==> src/rtl/alu_arbiter.sv <==
// Two-port arbiter in front of a shared combinational ALU: accepts one operation at a time,
// alternates grants on ties, and holds the captured result until the consumer takes it.
module alu_arbiter #(
    parameter int DATA_W = 4,
    parameter int OP_W   = 4,
    parameter int RES_W  = 8
) (
    input  logic              clk,
    input  logic              rst_n,

    input  logic              req0_valid,
    output logic              req0_ready,
    input  logic [DATA_W-1:0] req0_a,
    input  logic [DATA_W-1:0] req0_b,
    input  logic [OP_W-1:0]   req0_op,

    input  logic              req1_valid,
    output logic              req1_ready,
    input  logic [DATA_W-1:0] req1_a,
    input  logic [DATA_W-1:0] req1_b,
    input  logic [OP_W-1:0]   req1_op,

    output logic [DATA_W-1:0] alu_a,
    output logic [DATA_W-1:0] alu_b,
    output logic [OP_W-1:0]   alu_op,
    output logic              alu_ena,
    input  logic [RES_W-1:0]  alu_result,

    output logic              rsp_valid,
    input  logic              rsp_ready,
    output logic [RES_W-1:0]  rsp_data,
    output logic              rsp_id,

    output logic              busy,
    output logic [7:0]        op_count
);

    // state | meaning
    // IDLE  | waiting for a request; grant is offered combinationally
    // EXEC  | ALU inputs live for exactly one cycle
    // RESP  | result held until rsp_ready
    typedef enum logic [1:0] {
        IDLE = 2'd0,
        EXEC = 2'd1,
        RESP = 2'd2
    } state_t;

    state_t state;
    state_t state_nxt;
    logic   last_grant;
    logic   grant;
    logic   accept;

    // On a tie the port that did not win last time is served; otherwise the lone requester wins.
    always_comb begin
        grant = 1'b0;
        if (req0_valid && req1_valid) begin
            grant = ~last_grant;
        end else begin
            grant = ~req0_valid;
        end
    end

    assign accept = rst_n && (state == IDLE) && (req0_valid || req1_valid);

    always_ff @(posedge clk or negedge rst_n) begin
        if (!rst_n) begin
            state <= IDLE;
        end else begin
            state <= state_nxt;
        end
    end

    always_comb begin
        state_nxt = state;
        case (state)
            IDLE:    if (accept) state_nxt = EXEC;
            EXEC:    state_nxt = RESP;
            RESP:    if (rsp_valid && rsp_ready) state_nxt = IDLE;
            default: state_nxt = IDLE;
        endcase
    end

    always_comb begin
        req0_ready = accept && !grant;
        req1_ready = accept && grant;
        alu_ena    = (state == EXEC);
        busy       = (state != IDLE);
    end

    always_ff @(posedge clk or negedge rst_n) begin
        if (!rst_n) begin
            last_grant <= 1'b1;
            alu_a      <= '0;
            alu_b      <= '0;
            alu_op     <= '0;
            rsp_id     <= 1'b0;
            rsp_data   <= '0;
            rsp_valid  <= 1'b0;
            op_count   <= 8'h00;
        end else begin
            if (accept) begin
                alu_a      <= grant ? req1_a  : req0_a;
                alu_b      <= grant ? req1_b  : req0_b;
                alu_op     <= grant ? req1_op : req0_op;
                rsp_id     <= grant;
                last_grant <= grant;
            end
            if (state == EXEC) begin
                rsp_data  <= alu_result;
                rsp_valid <= 1'b1;
            end
            if ((state == RESP) && rsp_valid && rsp_ready) begin
                rsp_valid <= 1'b0;
                op_count  <= op_count + 8'd1;
            end
        end
    end

endmodule

==> config.mk <==
export PLATFORM = asap7
export DESIGN_NAME = alu_arbiter
export DESIGN_NICKNAME = d
export VERILOG_FILES = /design/src/rtl/alu_arbiter.sv
export SDC_FILE = /design/constraint.sdc
export NUM_CORES = 1
export LEC_CHECK = 0
export ABC_CLOCK_PERIOD_IN_PS = 350
export BUFFER_PORTS_ARGS = -buffer_cell BUFx3_ASAP7_75t_R
export CAP_MARGIN = 20
export CORE_MARGIN = 3
export CORE_UTILIZATION = 54
export CORNER = BC
export DETAILED_ROUTE_END_ITERATION = 8
export GPL_TIMING_DRIVEN = 0
export HOLD_SLACK_MARGIN = 6.0
export PLACE_DENSITY = 0.82
export REMOVE_ABC_BUFFERS = 1
export SLEW_MARGIN = 20
export SYNTH_ARGS = -nofsm -noshare
export SYNTH_HDL_FRONTEND = slang
export SYNTH_SLANG_ARGS = --single-unit
==> constraint.sdc <==
# times in ps, capacitances in fF
create_clock -name clk -period 350 [get_ports clk]
set_clock_uncertainty 5 [all_clocks]
set_input_delay 52.5 -clock clk [delete_from_list [all_inputs] [get_ports clk]]
set_output_delay 52.5 -clock clk [all_outputs]
set_load 3 [all_outputs]
==> results.md, run 1 <==
- Status: completed
- Setup-failing EPs final: 0
- Standard-cell rows: 23
- #FFs+latches synth: 33
- # resized after CTS: 0
- Die Ht: 12.65 um
- NetSw: ~0.00028 W
- Total grt overflow: 0
- Clock Power Share: 9.8%
- Final critical-path required period: 307.5 ps
- CTS buffer count: 5
- Total number of yosys warnings: 1
- HP Class: primary input to async pin
- Slew @ Worst Pin: 77.58 ps
- Routed WL per cell: 1.958 um
- Nets: 298
- Via count: about 1800
- Die width: 12.65 um
- Synth top area share: a little over half
- Worst Path Max Fanout: 15
- Syn Inst Count: 161
- DRC: 0
- Final hold vios: 0
- Synth area leader: DFFASRHQNx1
- Critical path endpoint category: output pin
- Initial Util: 58.34%
- Most frequent cells in the layout: 70 x BUFx3, 33 x DFFASRHQNx1, 33 x TIEHIx1
- CTS tree: done
- Power Total: 0.0007514 W
- Sw frac: 37.88%
- Post-synthesis sequential area ratio: 52.41%
- Cells taking the most area after synthesis: DFFASRHQNx1 52%, AO221x1 7.3%, INVx1 5.9%, AND2x2 5.5%, OA21x2 5.1%
- Sequential share of power: 38.9%
- Initial DRC count: 87
- Compound-Gate Fraction of Synth Area: between 10% and 20%
- Root Driver: BUFx2
- Post-detail-place hpwl: 497.5 um
- Critical path arrival: 250 ps
- Fmax: between 3000 and 4000 MHz
- Core area: 40.91 um^2
- WS Path Type: flop to output pin
- Required time worst endpoint: 293 ps
- Clock Latency Late Sink: 36 ps
- Slew headroom: between 70% and 80%
- Async S/R FF share, synth: 100.0%
- Largest family of logic cells by synthesized area: compound AO/OA/AOI/OAI gates
- Logic pwr share: 51.3%
- Total negative slack: 0 ps
- Num ports: just over 70
- Die Area: 160.0 um^2
- N_diodes: 0
- Area added between synthesis and finish: 36.72%
- Final wirelength: 603 um
- Worst VDD drop: 6619 uV
- Max_cap viols: 0
- Top FF cell, synth: DFFASRHQNx1
- Largest net degree at the start of global routing: 35
- Startpoint type of the worst setup path: flop
- PortBufs: 70
- Vias in the first global route: 1664
- CTS Sinks: 33
- # hold bufs at CTS: 0
- Syn_area_per_cell: 0.1482 um^2
- Clk pin slew, worst setup/hold paths: roughly 20 ps
- Buffer depth of the longest clock path: 2
- Post-synthesis instance area: 23.87 um^2
- Commonest non-fill, non-tap cell in the layout: BUFx3
- TritonRoute pass-1 iters: 4
- CTS H-tree depth: 2
- Leak: ~16 nW
- Final period util: 87.87%
- First-pass GRT wire length: 920 um
- Total GRT Usage: 4.596%
- DR vias/cell: 5.782
- Placer Congestion: 0.5077
- Slew Limit Fails: 0
- Adder-cell area share of the yosys netlist: 0%
- Simple-Gate Fraction of Synth Area: 14.42%
- Xor/xnor share of the synthesized area: 4.948%
- Power Density: 23030 nW/um^2
- Postcts setup bufs: 0
- Layout cell share with drive strength beyond 1: roughly 43%
- RSZ-0062 raised after global routing: false
- Pint: between 0.0004 and 0.0005 W
- Post-route ant nets: 0
- Cell variety after synth: 24
-- routing by layer --
layer	share of wire [%]	wire length, um	global-route usage, %	up-vias
M1	-	-	-	684
M7	0	0	0	-
M5	9.0	54	2.504	2
M6	0	0	0	0
M3	39	236	7.594	127
M4	22	134	5.390	43
M2	30	178	7.661	925
-- Yosys cell counts, types with 2 or more instances --
cell type and n:
AO221x1 12, BUFx3 2, AOI21x1 2, BUFx2 7, OR4x1 3, NAND2x1 3
OAI21x1 2, XNOR2x1 4, AO21x1 9, AND3x1 2, OR5x1 2, OR3x1 2
INVx2 2, OR2x2 2, AND2x2 15, INVx1 32, DFFASRHQNx1 33, NOR2x1 8
OA21x2 12, XNOR2x2 3
-- final timing paths --
path,startpoint,endpoint,slack [ps],cells after the start
max,state[0],req1_ready,42,5
max reg2reg,state[0],alu_b[1],132,4
max in group asynchronous,rst_n,last_grant,282,1
min,rst_n,op_count[6],16,1
min in group clk,alu_result[3],rsp_data[3],21,2
min reg2reg,rsp_id,rsp_id,35,1
-- layout make-up --
class	count	area [um^2]
Clock buffer	8	0.5832
Fill cell	209	8.281
Inverter	34	1.516
Multi-Input combinational cell	84	9.113
Sequential cell	33	12.51
Tap cell	46	1.341
Tie cell	33	1.443
Timing Repair Buffer	70	6.124
-- logic make-up (layout without fill, tap and decap cells) --
group	Yosys count	in the layout
other	1	33
DFF	33	33
AOI/OAI and AO/OA	39	39
buffers and inverters	43	112
and+or+nand+nor	38	38
xor gates and xnor gates	7	7
-- power by group through the flow --
stage / Clock [W] / Sequential (W) / Combinational (W)
finish: 0.0000735 / 0.000293 / 0.000385
detailed placement: 0 / 0.000297 / 0.000391
global route: 0.0000797 / 0.000297 / 0.000406
CTS: 0.0000747 / 0.000293 / 0.000392
global placement: 0 / 0.000296 / 0.000388
floorplan: 0 / 0.000291 / 0.000245
-- per-stage QoR --
stage	cell area [um^2]	std cells	hold slack (ps)	setup slack, ps	utilization (%)
floorplan	24.58	184	21.71	115.8	-
global placement	32.05	300	34.71	48.02	78.33
detailed placement	32.05	300	34.95	48.42	78.33
CTS	32.63	308	17.73	41.50	79.76
global route	32.63	308	15.73	31.50	79.76
finish	32.63	308	16.33	42.47	79.76
-- state kept, by name, indices dropped and copies added (netlist names) --
| name | count |
|---|---|
| last_grant | 1 |
| alu_op | 4 |
| alu_a | 4 |
| alu_b | 4 |
| op_count | 8 |
| rsp_data | 8 |
| rsp_valid | 1 |
| state | 2 |
| rsp_id | 1 |
-- critical path, stage by stage, from the launching register on --
cell,delay [ps]
DFFASRHQNx1,61
AND3x1,29
OAI21x1,32
INVx1,50
AND2x2,25
BUFx3,15
Power figures use the tool's default switching activity.
==> inputs of run 2 (changes only) <==
ABC_AREA = 1   (was unset)
CORE_UTILIZATION = 56   (was 54)
PLACE_DENSITY = 0.83   (was 0.82)
==> run 2 against run 1 <==
Effect of this change: utilization fell by 2.4 points; worst hold slack got worse by 3.0 ps; synthesized cell count rose by 25%; cell count rose by 15%; total power rose by 1.5%; first-iteration DRC count fell by 24%; register-to-register slack improved by 27 ps; sequential power fell by 6%; worst setup slack improved by 27 ps; largest cell class unchanged.
==> results.md, run 2 <==
- Status: completed
- Cells taking the most area after synthesis: DFFASRHQNx1 44%, OAI21x1 12%, NOR2x1 7.8%, INVx1 7.0%, AND2x2 5.0%
- Slew @ Worst Pin: approximately 160 ps
- Root Driver: BUFx2
- Worst VDD drop: 4322 uV
- DR vias/cell: 5.238
- Global Route M2 Usage: 7.254%
- Total GRT Usage: 4.372%
- Total negative slack: 0 ps
- CTS tree: done
- Routed WL per cell: ~1.7 um
- Buffer depth of the longest clock path: 2
- RSZ-0062 raised after global routing: false
- Clock Latency Late Sink: between 30 and 40 ps
- Final hold vios: 0
- Final critical-path required period: roughly 280 ps
- # hold bufs at CTS: 0
- Leak: 17.98 nW
- Die width: roughly 13 um
- Fmax: 3567 MHz
- Layout cell share with drive strength beyond 1: between 30% and 40%
- WS Path Type: primary input to output pin
- Standard-cell rows: 25
- Final core occ: 77.35%
- Synth area leader: DFFASRHQNx1
- Top FF cell, synth: DFFASRHQNx1
- Die Area: 171.5 um^2
- Via count: 1849
- TritonRoute pass-1 iters: 4
- Syn Inst Count: 202
- Post-synth top cells: 45 x INVx1, 33 x DFFASRHQNx1, 29 x OAI21x1
- Largest regs: op_count: 8 flops, rsp_data: 8 flops
- First-pass GRT wire length: ~910 um
- Critical path arrival: 223 ps
- Post-route ant nets: 0
- Commonest non-fill, non-tap cell in the layout: BUFx3
- Postcts setup bufs: 0
- Num ports: 71
- CTS buffer count: 5
- Initial Util: 59.54%
- DRC: 0
- Nets: 339
- Clk pin slew, worst setup/hold paths: 22 ps
- Post-detail-place hpwl: slightly above 500 um
- Worst Path Max Fanout: 34
- Async S/R FF share, synth: 100.0%
- M3 Track Usage GR: 6.803%
- Core area: 47.39 um^2
- Post-synthesis instance area: roughly 28 um^2
- N_diodes: 0
- Worst setup startpoint: rst_n
- Slew headroom: 50.69%
- Slew Limit Fails: 0
- Area added between synthesis and finish: 29.92%
- Largest net degree at the start of global routing: 35
- M4 Use GR: 5.490%
- Syn_area_per_cell: 0.1397 um^2
- Total number of yosys warnings: 1
- CTS Sinks: 33
- Required time worst endpoint: slightly below 300 ps
- Vias in the first global route: 1815
- Post-synthesis sequential area ratio: between 40 and 50%
- Setup-failing EPs final: 0
- PortBufs: 70
- CTS H-tree depth: 2
- Most frequent cells in the layout: 70 x BUFx3, 45 x INVx1, 33 x DFFASRHQNx1, 33 x TIEHIx1, 29 x OAI21x1
- #FFs+latches synth: 33
- Startpoint type of the worst setup path: primary input
- Initial DRC count: 66
- Final period util: 80.10%
- Placer Congestion: 0.5308
- Synth top area share: between 40 and 50%
- Final wirelength: 595 um
- Cell variety after synth: 22
- Placed cell area: 35.71 um^2
- Final instance area: 36.65 um^2
- R2R Path Start: last_grant
- Die Ht: 13.10 um
- Dpl cells: approximately 350
- Total grt overflow: 0
- Power Density: 20810 nW/um^2
- Most common cell in the netlist: INVx1
- # resized after CTS: 0
- Final non-filler cell total: 353
- Power Total: 0.0007629 W
- Busiest grt layer: M2
- Max_cap viols: 0
- Critical path endpoint category: output pin
- HP Class: primary input to async pin
==> run 2: cell count changes in the layout (fill, tap and decap cells not counted), moves of 3 or more <==
cell     delta
AO221x1    -12
BUFx2       -3
INVx1      +13
NAND2x1     +5
NOR2x1     +17
NOR2x2      +4
OA21x2      -9
OAI21x1    +27
OR4x1       -3
XNOR2x1     -4
XNOR2x2     -3
XOR2x2      +5
==> run 2: power breakdown <==
part,total [W],internal [W],switching [W]
clock,0.000111,0.0000639,0.0000474
combinational,0.000376,0.000176,0.000201
sequential,0.000275,0.000218,0.0000571
total,0.000763,0.000458,0.000305
==> run 2: worst max-delay path, cell delays in order <==
cell	delay [ps]
BUFx3	32
OAI21x1	22
NOR2x2	57
AND2x2	24
BUFx3	15
==> run 2: layout make-up <==
cell class / count / area [um^2]
clock buffer: 8 / 0.9477
fill: 263 / 10.73
inverter: 48 / 2.158
multi-input combinational: 111 / 12.01
sequential: 33 / 12.51
tap: 50 / 1.458
tie: 33 / 1.443
timing repair buffer: 70 / 6.124
==> run 2: layer usage <==
layer	wire length, um	up-vias
M1	-	760
M2	171	936
M3	226	108
M4	145	45
M5	51	0
M6	0	0
M7	0	-
==> run 2: worst paths after layout <==
| check | cells after the start | slack [ps] | to |
|---|---|---|---|
| max | 5 | 70 | req1_ready |
| min | 1 | 13 | op_count[6] |
| max reg2reg | 5 | 159 | alu_op[0] |
| min reg2reg | 1 | 34 | alu_b[3] |
| max in group asynchronous | 1 | 283 | last_grant |
| min in group clk | 2 | 20 | rsp_data[5] |
==> run 2: logic make-up (layout without fill, tap and decap cells) <==
logic type,count (synthesis),after routing,share of synthesized area [%]
AO/OA/AOI/OAI,44,44,16.90
XOR/XNOR,7,7,4.083
buffers and inverters,57,126,12.92
flip-flops,33,33,44.34
other,1,33,0.1550
AND/OR/NAND/NOR,60,60,21.60
==> run 2: per-stage QoR <==
stage / hold WS, ps / worst slack [ps]
floorplan: 21.71 / 131.5
global placement: 33.04 / 74.10
detailed placement: 33.08 / 74.85
CTS: 17.10 / 72.05
global route: 13.32 / 61.08
finish: 13.29 / 69.64
